`src/rtl/pbit_state_tally.sv`:
```
// Tallies ones per p-bit over a power-of-two window after an optional burn-in.
// Reports per-bit counts and a strict-majority vector with a one-cycle done pulse.
module pbit_state_tally #(
    parameter int N_BITS       = 5,
    parameter int BURN_IN      = 16,
    parameter int LOG2_SAMPLES = 10
) (
    input  logic                                  clk,
    input  logic                                  reset,
    input  logic                                  start,
    input  logic                                  sample_en,
    input  logic [N_BITS-1:0]                     p_bits,
    output logic                                  busy,
    output logic                                  done,
    output logic [N_BITS*(LOG2_SAMPLES+1)-1:0]    counts,
    output logic [N_BITS-1:0]                     majority
);

    localparam int CNT_W  = LOG2_SAMPLES + 1;
    localparam int BURN_W = (BURN_IN > 1) ? $clog2(BURN_IN) : 1;

    localparam logic [BURN_W-1:0] BURN_LAST = BURN_W'((BURN_IN > 0) ? (BURN_IN - 1) : 0);
    localparam logic [CNT_W-1:0]  SMP_LAST  = CNT_W'((2 ** LOG2_SAMPLES) - 1);
    localparam logic [CNT_W-1:0]  HALF      = CNT_W'(2 ** (LOG2_SAMPLES - 1));

    typedef enum logic [1:0] {
        S_IDLE,
        S_BURN,
        S_SAMPLE,
        S_REPORT
    } state_t;

    state_t                      state_q;
    logic [BURN_W-1:0]           burn_cnt_q;
    logic [CNT_W-1:0]            smp_cnt_q;
    logic [CNT_W-1:0]            acc_q [N_BITS];
    logic [CNT_W-1:0]            acc_d [N_BITS];
    logic [N_BITS*CNT_W-1:0]     counts_q;
    logic [N_BITS*CNT_W-1:0]     counts_d;
    logic [N_BITS-1:0]           maj_q;
    logic [N_BITS-1:0]           maj_d;
    logic                        busy_q;
    logic                        done_q;
    logic                        last_smp;

    assign last_smp = (smp_cnt_q == SMP_LAST);

    // Accumulators with the current sample folded in; on the final sample these
    // are the results, so counts/majority can be registered on that same edge.
    always_comb begin
        for (int i = 0; i < N_BITS; i++) begin
            acc_d[i]                    = acc_q[i] + CNT_W'(p_bits[i]);
            counts_d[i*CNT_W +: CNT_W]  = acc_d[i];
            maj_d[i]                    = (acc_d[i] > HALF);
        end
    end

    always_ff @(posedge clk) begin
        if (reset) begin
            state_q    <= S_IDLE;
            busy_q     <= 1'b0;
            done_q     <= 1'b0;
            counts_q   <= '0;
            maj_q      <= '0;
            burn_cnt_q <= '0;
            smp_cnt_q  <= '0;
            for (int i = 0; i < N_BITS; i++) begin
                acc_q[i] <= '0;
            end
        end else begin
            done_q <= 1'b0;
            case (state_q)
                S_IDLE: begin
                    if (start) begin
                        burn_cnt_q <= '0;
                        smp_cnt_q  <= '0;
                        for (int i = 0; i < N_BITS; i++) begin
                            acc_q[i] <= '0;
                        end
                        busy_q  <= 1'b1;
                        state_q <= (BURN_IN == 0) ? S_SAMPLE : S_BURN;
                    end
                end
                S_BURN: begin
                    if (sample_en) begin
                        if (burn_cnt_q == BURN_LAST) begin
                            state_q <= S_SAMPLE;
                        end else begin
                            burn_cnt_q <= burn_cnt_q + BURN_W'(1);
                        end
                    end
                end
                S_SAMPLE: begin
                    if (sample_en) begin
                        for (int i = 0; i < N_BITS; i++) begin
                            acc_q[i] <= acc_d[i];
                        end
                        smp_cnt_q <= smp_cnt_q + CNT_W'(1);
                        if (last_smp) begin
                            state_q  <= S_REPORT;
                            busy_q   <= 1'b0;
                            done_q   <= 1'b1;
                            counts_q <= counts_d;
                            maj_q    <= maj_d;
                        end
                    end
                end
                S_REPORT: begin
                    state_q <= S_IDLE;
                end
                default: begin
                    state_q <= S_IDLE;
                    busy_q  <= 1'b0;
                end
            endcase
        end
    end

    assign busy     = busy_q;
    assign done     = done_q;
    assign counts   = counts_q;
    assign majority = maj_q;

endmodule

```
`config.mk`:
```
export PLATFORM = ihp-sg13g2
export DESIGN_NAME = pbit_state_tally
export DESIGN_NICKNAME = d
export VERILOG_FILES = /design/src/rtl/pbit_state_tally.sv
export SDC_FILE = /design/constraint.sdc
export NUM_CORES = 1
export LEC_CHECK = 0
export ABC_AREA = 1
export ABC_CLOCK_PERIOD_IN_PS = 4000
export BUFFER_PORTS_ARGS = -buffer_cell sg13g2_buf_2
export CORE_ASPECT_RATIO = 0.5
export CORE_UTILIZATION = 50
export DETAILED_ROUTE_END_ITERATION = 16
export PLACE_DENSITY = 0.73
export SLEW_MARGIN = 5
export SYNTH_ARGS = -nofsm -noshare
export SYNTH_HDL_FRONTEND = slang
export SYNTH_SLANG_ARGS = --single-unit
```
`constraint.sdc`:
```
create_clock -name clk -period 4 [get_ports clk]
set_clock_uncertainty 0.1 [all_clocks]
set_input_delay 0.6 -clock clk [delete_from_list [all_inputs] [get_ports clk]]
set_output_delay 0.6 -clock clk [all_outputs]
set_load 0.02 [all_outputs]
```
-- Word-level counts from Yosys, hierarchy flattened
Memories as Yosys holds them, arrays and structs flattened.
Cells that the tools add are included.
- register bits: 79
- memories kept: 1
- bits in writable memories: 55
- input bits: 9
- output and inout bits: 62
- bitwise operators: 12
- magnitude comparators: 5
- reduce and logical (&&, ||, !) cells: 9
- muxes and demuxes: 38
- equal/unequal tests: 11
- $add $sub $neg: 7
- memories (memory ; depth ; bits a word ; read ports ; clocked after memory_dff ; write ports ; RTL line ; text):
    acc_q ; 5 ; 11 ; 5 ; 0 ; 5 ; 36 ; logic [CNT_W-1:0] acc_q [N_BITS];
- operators by type and width (kind ; count):
    $mux W11 ; 12
    $add A11 B1 Y11 ; 5
    $gt A11 B10 Y1 const B ; 5
    $pmux W11 S2 ; 1
    $mux W1 ; 14
    $mux W4 ; 3
    $ne A2 B2 Y1 const B ; 6
    $add A11 B1 Y11 const B ; 1
    $eq A11 B10 Y1 const B ; 1
    $mux W2 ; 5
    $or A1 B1 Y1 ; 10
    $pmux W2 S4 ; 1
    $pmux W4 S2 ; 1
    $reduce_and A4 Y1 ; 2
    $reduce_and A3 Y1 ; 2
    $reduce_and A5 Y1 ; 1
    $add A4 B1 Y4 const B ; 1
    $eq A2 B2 Y1 const B ; 2
    $eq A4 B4 Y1 const B ; 1
    $reduce_bool A2 Y1 ; 2
    $reduce_or A3 Y1 ; 1
    $eq A2 B1 Y1 const B ; 1
    $logic_not A2 Y1 ; 1
    $not A1 Y1 ; 2
    $pmux W1 S2 ; 1

-- Longest topological paths before layout
Gate-level depths: netlist of the first run.
- depth after elaboration: 6
- depth in mapped cells: 13
- mapped depth without buffers: 13

-- Worst setup path after synthesis of the first run
No wires, ideal clock.
- kind: input -> register
- start: in p_bits[3]
- end: reg maj_q[3], in the netlist majority[3]
- setup slack: 2.244 ns
- setup time: 0.119 ns
- data required time: 3.781 ns
- stages: 11
- arrival time: 1.537 ns
- cells stage by stage: nand2_2 -> nor3_2 -> nand4_1 -> nor3_2 -> nand3_1 -> nand2_2 -> nand2_2 -> nand2_2 -> nand2_2 -> nor2b_2 -> nor2b_2
- word-level cells in the longest chain between the ends: 2
- ends and longest elaborated chain (what ; RTL line ; text):
    from (decl) ; 12 ; input logic [N_BITS-1:0] p_bits,
    $add A11 B1 Y11 ; 52 ; acc_d[i] = acc_q[i] + CNT_W'(p_bits[i]);
    $gt A11 B10 Y1 ; 54 ; maj_d[i] = (acc_d[i] > HALF);
    to (signal assigned) ; 104 ; maj_q <= maj_d;
    to (decl) ; 40 ; logic [N_BITS-1:0] maj_q;
Every way passes these cells.
A chain may end at the register's enable or synchronous reset.

-- Worst setup path in the final report of the first run
- start: reg smp_cnt_q[0]
- end: reg counts_q[3], in the netlist counts[3]
- word-level cells in the longest chain between the ends: 2
- ends and longest elaborated chain (what ; RTL line ; text):
    from (decl) ; 35 ; logic [CNT_W-1:0] smp_cnt_q;
    from (signal assigned) ; 98 ; smp_cnt_q <= smp_cnt_q + CNT_W'(1);
    $eq A11 B10 Y1 ; 46 ; assign last_smp = (smp_cnt_q == SMP_LAST);
    $reduce_and A3 Y1 (no source line) ; n/a ;
    to (signal assigned) ; 103 ; counts_q <= counts_d;
    to (decl) ; 38 ; logic [N_BITS*CNT_W-1:0] counts_q;
Every way passes these cells.

==> flow_summary.json, run 1 <==
{
  "drt_wl_total_um": 21100,
  "ios": 71,
  "worstHoldPathType": "reg -> reg",
  "cts_buffer_depth": 3,
  "dp_hpwl_um": 16000,
  "die_area_um2": 36600,
  "coreArea_um2": 23100,
  "cts_tree": "done",
  "area_growth_pct": 26.1,
  "fin_ws_ns": 1.78,
  "hold_depth": 2,
  "yosysWarnings": 1,
  "ir_drop_mv": 5.95,
  "ant_nets": 0,
  "grt_pass1_vias": 5502,
  "critPathLaunchType": "flop",
  "finalSetupViolCount": 0,
  "ys_seq_area_share_pct": 54.9,
  "finalHoldViolCount": 0,
  "slew_headroom_pct": 89.4,
  "syn_area_um2": 11900,
  "maxSlewViolCount": 0,
  "viasPerCell": 5.21,
  "cts.hold.buffers_added": 0,
  "rsz0062_at_grt": "no",
  "r2r_cells": 12,
  "n_antenna_cell": 0,
  "avgSynthCellArea_um2": 15.9,
  "path_class": "reg -> reg",
  "cts_setup_buffers": 0,
  "io_buffers": 70,
  "arrival_ns": 2.36,
  "route.detailed.drc": 0,
  "cts.sinks": 134,
  "cp_max_fo": 8,
  "reg2reg_slack_ns": 1.78,
  "grtUsageTotal_pct": 7.85,
  "violations": "max-fanout violations",
  "htree_levels": 5,
  "netlist.area_leader.share_pct": 54.9,
  "place_inst": 967,
  "hold_start": "burn_cnt_q[2]",
  "overflow": 0,
  "drive_above_1_share_pct": 15.8,
  "die_h_um": 144,
  "p_per_area_nw_per_um2": 237,
  "vias": 5328,
  "rr_endpoint": "counts[3]",
  "final_cell_count_no_fill": 1022,
  "clk_root_buffer_cell": "buf_8",
  "finalSetupTns_ns": 0,
  "grt_max_degree": 17,
  "drv_fanout": 1,
  "final_cell_mix": "nand2_1, dfrbpq_1, tiehi",
  "multiInputGateArea_um2": 4520,
  "ff_latch_area_um2": 6560,
  "final_nets": 1027,
  "synth_top_cell_by_area": "dfrbpq_1",
  "timing.final.crit_share_pct": 55.5,
  "p_leak_nw": 593,
  "fp.dieW_um": 254,
  "fillers": 1139,
  "dr.pass1.iters": 5,
  "antenna_found_initial": 0,
  "clock.fmax_mhz": 451,
  "ys_top_cells_by_area": "dfrbpq_1, nand2_1, o21ai_1, a21oi_1, inv_1",
  "cts_resized": 0,
  "start_util_pct": 51.8,
  "gp_congestion": 0.479,
  "required_ns": 4.14,
  "preCtsSetupSlack_ns": 1.76,
  "grt_pass1_wl_um": 34500,
  "wl_per_cell_um": 20.7,
  "syn_inst": 753,
  "cts_buffers": 49,
  "reg2reg_from": "smp_cnt_q[0]",
  "synthDistinctLibCells": 26,
  "n_tap_cell": 0,
  "outcome": "finished, violations left",
  "insertion_delay_ns": 0.37,
  "cap_violations": 0,
  "post-route-min-period_ns": 2.22,
  "drtIter0Drc": 298,
  "ys_seq_elements": 134,
  "crit_path_end_kind": "flop",
  "clk_pin_slew_worst_paths_ns": 0.02,
  "min_to": "burn_cnt_q[2]",
  "worstMarginPinSlew_ns": 0.266,
  "holdWs_ns": 0.181,
  "rows": 28
}
==> report_power, final <==
group / internal (W) / total [W] / switching, W
Combinational: 0.0000167 / 0.0000727 / 0.0000560
Sequential: 0.00182 / 0.00182 / 0.00000198
Clock: 0.00119 / 0.00167 / 0.000486
Total: 0.00303 / 0.00357 / 0.000544
==> through the flow <==
step	instance area (um2)	utilization (%)	total power, W
CTS	15100	65.3	0.00358
global placement	13500	58.7	0.00191
finish	15100	65.3	0.00357
detailed placement	13500	58.7	0.00191
floorplan	12900	-	0.00189
global route	15100	65.3	0.00367
==> routing by layer <==
layer	wire length (um)	GRT usage [%]	vias up	share of wire (%)
Metal1	-	-	2933	-
Metal5	0	0	-	0
Metal2	12000	20.2	2334	57
Metal4	318	0	0	1.5
Metal3	8850	12.1	61	42
==> cell families (layout without fill, tap and decap cells) <==
kind of cell    count (synthesis)  count (layout)  synth area share [%]
other cells                     1             134                0.0607
flops                         134             134                  54.9
xor+xnor                       44              44                  5.35
simple gates                  270             270                  19.0
buf+inv                       128             264                  7.14
compound gates                176             176                  13.5
==> worst max-delay path by stage <==
stage	slack, ns	depth (start not counted)	startpoint	endpoint
floorplan	2.24	11	p_bits[3]	majority[3]
global placement	1.82	11	sample_en	counts[13]
detailed placement	1.76	11	sample_en	counts[2]
CTS	1.80	12	smp_cnt_q[0]	counts[2]
global route	1.58	12	smp_cnt_q[0]	counts[2]
finish	1.78	12	smp_cnt_q[0]	counts[3]
==> final cells by class <==
type | instances | area share [%]
clock inverters | 6 | 0.217
flip-flops and latches | 134 | 43.6
tie cells | 134 | 6.45
clock buffers | 49 | 9.98
inverters | 98 | 3.59
repair buffers | 111 | 6.19
multi-input cells | 490 | 30.0
==> sequential cells by signal (all words and copies together), names as in the netlist <==
name and count:
counts 55, burn_cnt_q 4, busy 1, done 1
state_q 2, majority 5, smp_cnt_q 11, acc_q 55
==> worst max-delay path: stages, from the launching register on <==
cell and delay, ns:
dfrbpq_1 0.23, nand2_1 0.08, nor3_1 0.11, nand4_1 0.22, nor2_2 0.13, inv_1 0.08, nor2_2 0.18, buf_1 0.24
buf_1 0.21, buf_1 0.17, buf_1 0.18, o21ai_1 0.09, a21oi_1 0.06
==> synth_stat cells, drive strengths merged <==
cell type	count
and3	2
xnor2	34
inv	98
dfrbpq	134
a21oi	68
a22oi	5
buf	30
o21ai	102
nand3	16
nor2	56
nand4	11
nor2b	13
nor3	21
tiehi	1
xor2	10
a21o	1
nand2	151
Note: power is estimated with default switching activity, not from simulation.
==> run 2: changes to the inputs <==
Settings changed: ABC_CLOCK_PERIOD_IN_PS 4000 to 1900, PLACE_DENSITY 0.73 to 0.76.
Clock period 4 ns to 1.9 ns, I/O delays scaled along.
==> flow_summary.json, run 2 (same netlist as run 1, synthesis figures left out) <==
{
  "clock.fmax_mhz": 579,
  "post-route-min-period_ns": 1.73,
  "fp.dieW_um": 254,
  "dp_hpwl_um": 16200,
  "finalSetupTns_ns": 0,
  "ant_nets": 0,
  "dr.pass1.iters": 4,
  "ios": 71,
  "cp_slowest_cell": "dfrbpq_1",
  "drtIter0Drc": 229,
  "place_inst": 977,
  "io_buffers": 70,
  "cts_tree": "done",
  "insertion_delay_ns": 0.36,
  "coreArea_um2": 23100,
  "worstHoldPathType": "in -> reg",
  "cap_violations": 0,
  "required_ns": 2.04,
  "cts_buffers": 49,
  "drv_fanout": 1,
  "timing.final.crit_share_pct": 90.9,
  "outcome": "finished, violations left",
  "reg2reg_slack_ns": 0.17,
  "ir_drop_mv": 17.0,
  "crit_top_cell": "nor2_2",
  "p_seq_share_pct": 51.1,
  "final_nets": 1038,
  "critPathMaxStageDelay_ns": 0.19,
  "rr_endpoint": "majority[3]",
  "path_class": "reg -> reg",
  "critPathCapture": "majority[3]",
  "p_leak_nw": 587,
  "fin_area_um2": 15200,
  "maxSlewViolCount": 0,
  "antenna_found_initial": 0,
  "wl_metal3_um": 9010,
  "rsz0062_at_grt": "no",
  "placed_cell_area_um2": 13600,
  "r2r_cells": 12,
  "violations": "max-fanout violations",
  "rows": 28,
  "metal2Wirelength_um": 12100,
  "clk_pin_slew_worst_paths_ns": 0.02,
  "overflow": 0,
  "cts.sinks": 134,
  "wl_metal4_um": 314,
  "grt_pass1_wl_um": 35500,
  "route.detailed.drc": 0,
  "preCtsSetupSlack_ns": 0.161,
  "htree_levels": 5,
  "die_area_um2": 36600,
  "drt_wl_total_um": 21500,
  "p_per_area_nw_per_um2": 495,
  "worstMarginPinSlew_ns": 0.281,
  "arrival_ns": 1.87,
  "clkPwrFrac_pct": 46.9,
  "critPathLaunchType": "flop",
  "final_cell_mix": "nand2_1, dfrbpq_1, tiehi",
  "crit_start": "smp_cnt_q[6]",
  "p_int_w": 0.00637,
  "grt_pass1_vias": 5589,
  "p_switching_w": 0.00115,
  "viasPerCell": 5.26,
  "start_util_pct": 51.8,
  "worstPathCellList": "inv_1 -> nor3_1 -> nand4_1 -> nor2_2 -> inv_1 -> nor2_2 -> inv_4 -> buf_1 -> nor2_2 -> nand2_1 -> nor2b_2 -> nor2b_2",
  "reg2reg_from": "smp_cnt_q[6]",
  "drive_above_1_share_pct": 16.2,
  "grtUsageTotal_pct": 8.01,
  "cts_setup_buffers": 0,
  "die_h_um": 144,
  "hold_start": "start",
  "gp_congestion": 0.472,
  "finalHoldViolCount": 0,
  "cts_buffer_depth": 3,
  "clk_root_buffer_cell": "buf_8",
  "n_antenna_cell": 0,
  "p_sw_share_pct": 15.2,
  "p_total_w": 0.00752,
  "final_cell_count_no_fill": 1033,
  "area_growth_pct": 27.1,
  "fin_ws_ns": 0.173,
  "crit_path_end_kind": "flop",
  "grt_max_degree": 17,
  "finalSetupViolCount": 0,
  "slew_headroom_pct": 88.8,
  "n_tap_cell": 0,
  "wl_per_cell_um": 20.8,
  "vias": 5433,
  "pwr-share-comb_pct": 2.1,
  "cp_max_fo": 8
}
run 2: stage by stage:
stage                     hold WS [ns]  utilization [%]
after floorplan                  0.160                -
after global placement           0.176             59.1
after detailed placement         0.177             59.1
after CTS                       0.0815             65.9
after global routing            0.0909             65.9
final                            0.109             65.9
run 2: area by class of cell:
cell class,instances,area [um2]
clock buffers,49,1500
inverters,98,541
repair buffers,122,1050
flip-flops and latches,134,6560
fillers,1125,7870
tie cells,134,973
clock inverters,6,32.7
multi-input cells,490,4520
run 2: what timing repair did:
| action | CTS | global route |
|---|---|---|
| hold buffers | 1 | 0 |
| hold endpoints to repair | 2 | 0 |
| gates resized for setup | 0 | 0 |
run 2: how the worst min path moves through the flow:
stage                     cells after the start             to  slack [ns]
after floorplan                               2  burn_cnt_q[2]        0.16
after global placement                        2     counts[44]        0.18
after detailed placement                      2  burn_cnt_q[2]        0.18
after CTS                                     4     state_q[1]        0.08
after global routing                          4     state_q[1]        0.09
final                                         4     state_q[1]        0.11
run 2: power by group through the flow:
stage / sequential [W] / combinational, W / clock (W)
floorplan: 0.00387 / 0.000103 / 0
global placement: 0.00387 / 0.000146 / 0
detailed placement: 0.00387 / 0.000148 / 0
CTS: 0.00384 / 0.000151 / 0.00355
global route: 0.00384 / 0.000180 / 0.00371
finish: 0.00384 / 0.000155 / 0.00352
run 2: worst max-delay path: cells and delay by family (launching register included):
kind / cells / cell delay [ns]
simple gates: 8 / 0.91
buf+inv: 4 / 0.40
flops: 1 / 0.19
run 2: per-layer routing:
| metal | GRT usage (%) | part of all wire, % | up-vias |
|---|---|---|---|
| Metal1 | - | - | 2970 |
| Metal2 | 20.5 | 57 | 2387 |
| Metal3 | 12.4 | 42 | 76 |
| Metal4 | 0.0238 | 1.5 | 0 |
| Metal5 | 0 | 0 | - |
==> run 3: changes to the inputs <==
Settings changed: ABC_AREA 1 to unset, MAX_ROUTING_LAYER set to Metal4, PLACE_DENSITY 0.76 to 0.75.
==> flow_summary.json, run 3 <==
{
  "outcome": "finished, violations left",
  "violations": "max-fanout violations",
  "cts.hold.buffers_added": 0,
  "fp.dieW_um": 267,
  "dp_hpwl_um": 17900,
  "wl_per_cell_um": 22.7,
  "cts_buffers": 49,
  "holdWs_ns": 0.0290,
  "slew_headroom_pct": 86.3,
  "ys_seq_elements": 134,
  "metal4_usage_pct": 0.113,
  "synthDistinctLibCells": 38,
  "cp_max_fo": 7,
  "clk_pin_slew_worst_paths_ns": 0.03,
  "start_util_pct": 51.3,
  "htree_levels": 5,
  "fin_util_pct": 61.3,
  "route.detailed.drc": 0,
  "coreArea_um2": 26200,
  "grt_pass1_vias": 6221,
  "n_tap_cell": 0,
  "final_nets": 1078,
  "ys_seq_area_share_pct": 48.8,
  "fin_ws_ns": 0.304,
  "clock.fmax_mhz": 626,
  "timing.final.crit_share_pct": 84.0,
  "grtUsageTotal_pct": 11.5,
  "yosysMostFrequentCell": "dfrbpq_1",
  "vias": 6128,
  "cap_violations": 0,
  "viasPerCell": 5.71,
  "yosysWarnings": 1,
  "crit_path_end_kind": "flop",
  "cts_tree": "done",
  "worstHoldPathType": "in -> reg",
  "cts_setup_buffers": 0,
  "cts_buffer_depth": 3,
  "drive_above_1_share_pct": 15.6,
  "drtIter0Drc": 396,
  "critPathLaunchType": "flop",
  "finalHoldViolCount": 0,
  "cts.sinks": 134,
  "n_antenna_cell": 0,
  "finalSetupViolCount": 0,
  "grt.busiest_layer": "Metal2",
  "die_area_um2": 40300,
  "cts_resized": 0,
  "p_total_w": 0.00749,
  "maxSlewViolCount": 0,
  "grt_use_metal2_pct": 21.7,
  "finalSetupTns_ns": 0,
  "final_cell_mix": "dfrbpq_1, tiehi, nor2_1",
  "synthTopCellsByCount": "dfrbpq_1, nor2_1, o21ai_1",
  "synth_top_cell_by_area": "dfrbpq_1",
  "syn_inst": 828,
  "netlist.area_leader.share_pct": 48.8,
  "ys_top_cells_by_area": "dfrbpq_1, nor2_1, o21ai_1, nor3_1, xnor2_1",
  "grt_use_metal3_pct": 12.2,
  "rows": 30,
  "fillers": 1343,
  "ff_latch_area_um2": 6560,
  "gp_congestion": 0.573,
  "drv_fanout": 1,
  "ir_drop_mv": 22.4,
  "insertion_delay_ns": 0.37,
  "p_leak_nw": 733,
  "multiInputGateArea_um2": 5670,
  "rsz0062_at_grt": "no",
  "synthFlopType": "dfrbpq_1",
  "clk_root_buffer_cell": "buf_8",
  "path_class": "reg -> reg",
  "avgSynthCellArea_um2": 16.3,
  "arrival_ns": 1.73,
  "dr.pass1.iters": 5,
  "ant_nets": 0,
  "preCtsSetupSlack_ns": 0.201,
  "drt_wl_total_um": 24300,
  "area_growth_pct": 19.5,
  "grt_pass1_wl_um": 39400,
  "io_buffers": 70,
  "post-route-min-period_ns": 1.60,
  "ios": 71,
  "p_per_area_nw_per_um2": 466,
  "grt_max_degree": 17,
  "die_h_um": 151,
  "syn_area_um2": 13500,
  "worstMarginPinSlew_ns": 0.344,
  "overflow": 0,
  "required_ns": 2.04,
  "antenna_found_initial": 0
}
## run 3: cell count changes after synthesis, moves of 16 or more
cell     delta
a21oi_1    -40
buf_1      +16
buf_8      +17
inv_1      -73
nand2_1    -90
nand3_1    +18
nor2_1     +82
nor3_1     +51
o21ai_1    -18
xor2_1     +18
## run 3: critical path, cell delays in order, from the launching register on
cell and delay (ns):
dfrbpq_1 0.21, nand4_1 0.20, or4_1 0.28, nand2b_2 0.23, buf_4 0.15, buf_1 0.15, nor2_1 0.10, nor3_1 0.05
## run 3: final cells by class
| type | count | share of cell area, % |
|---|---|---|
| sequential | 134 | 40.8 |
| timing repair buffer | 142 | 7.52 |
| tie | 134 | 6.05 |
| clock buffer | 49 | 9.35 |
| multi-input combinational | 584 | 35.2 |
| inverter | 24 | 0.823 |
| clock inverter | 6 | 0.203 |
## run 3: layer usage
layer | share of wire, % | wire length, um
Metal4 | 3.4 | 828
Metal3 | 42 | 10100
Metal5 | 0 | 0
Metal2 | 55 | 13400
## run 3: path summary, 6_finish.rpt
path / end / cells past startpoint / from / slack, ns
hold reg to reg: smp_cnt_q[9] / 2 / smp_cnt_q[9] / 0.20
setup reg to reg: counts[15] / 7 / smp_cnt_q[2] / 0.30
hold / removal: state_q[1] / 2 / reset / 0.03
setup / recovery: counts[15] / 7 / smp_cnt_q[2] / 0.30
## run 3: power breakdown
part | switching (W) | internal [W]
logic | 0.0000979 | 0.0000322
registers | 0.00000163 | 0.00383
clock network | 0.00103 | 0.00250
## run 3: per-stage QoR
step	area, um2	instances
2_1_floorplan	14400	961
3_3_place_gp	14500	1018
3_5_place_dp	14500	1018
4_1_cts	16100	1073
5_1_grt	16100	1073
6_report	16100	1073
## run 3: kinds of logic (layout without fill, tap and decap cells)
| family | Yosys count | count (layout) | share of synthesized area, % |
|---|---|---|---|
| buffers and inverters | 109 | 221 | 9.03 |
| other | 1 | 134 | 0.0539 |
| AOI/OAI and AO/OA | 136 | 136 | 9.68 |
| and+or+nand+nor | 384 | 384 | 25.5 |
| DFF | 134 | 134 | 48.8 |
| muxes | 1 | 1 | 0.135 |
| xor gates and xnor gates | 63 | 63 | 6.80 |
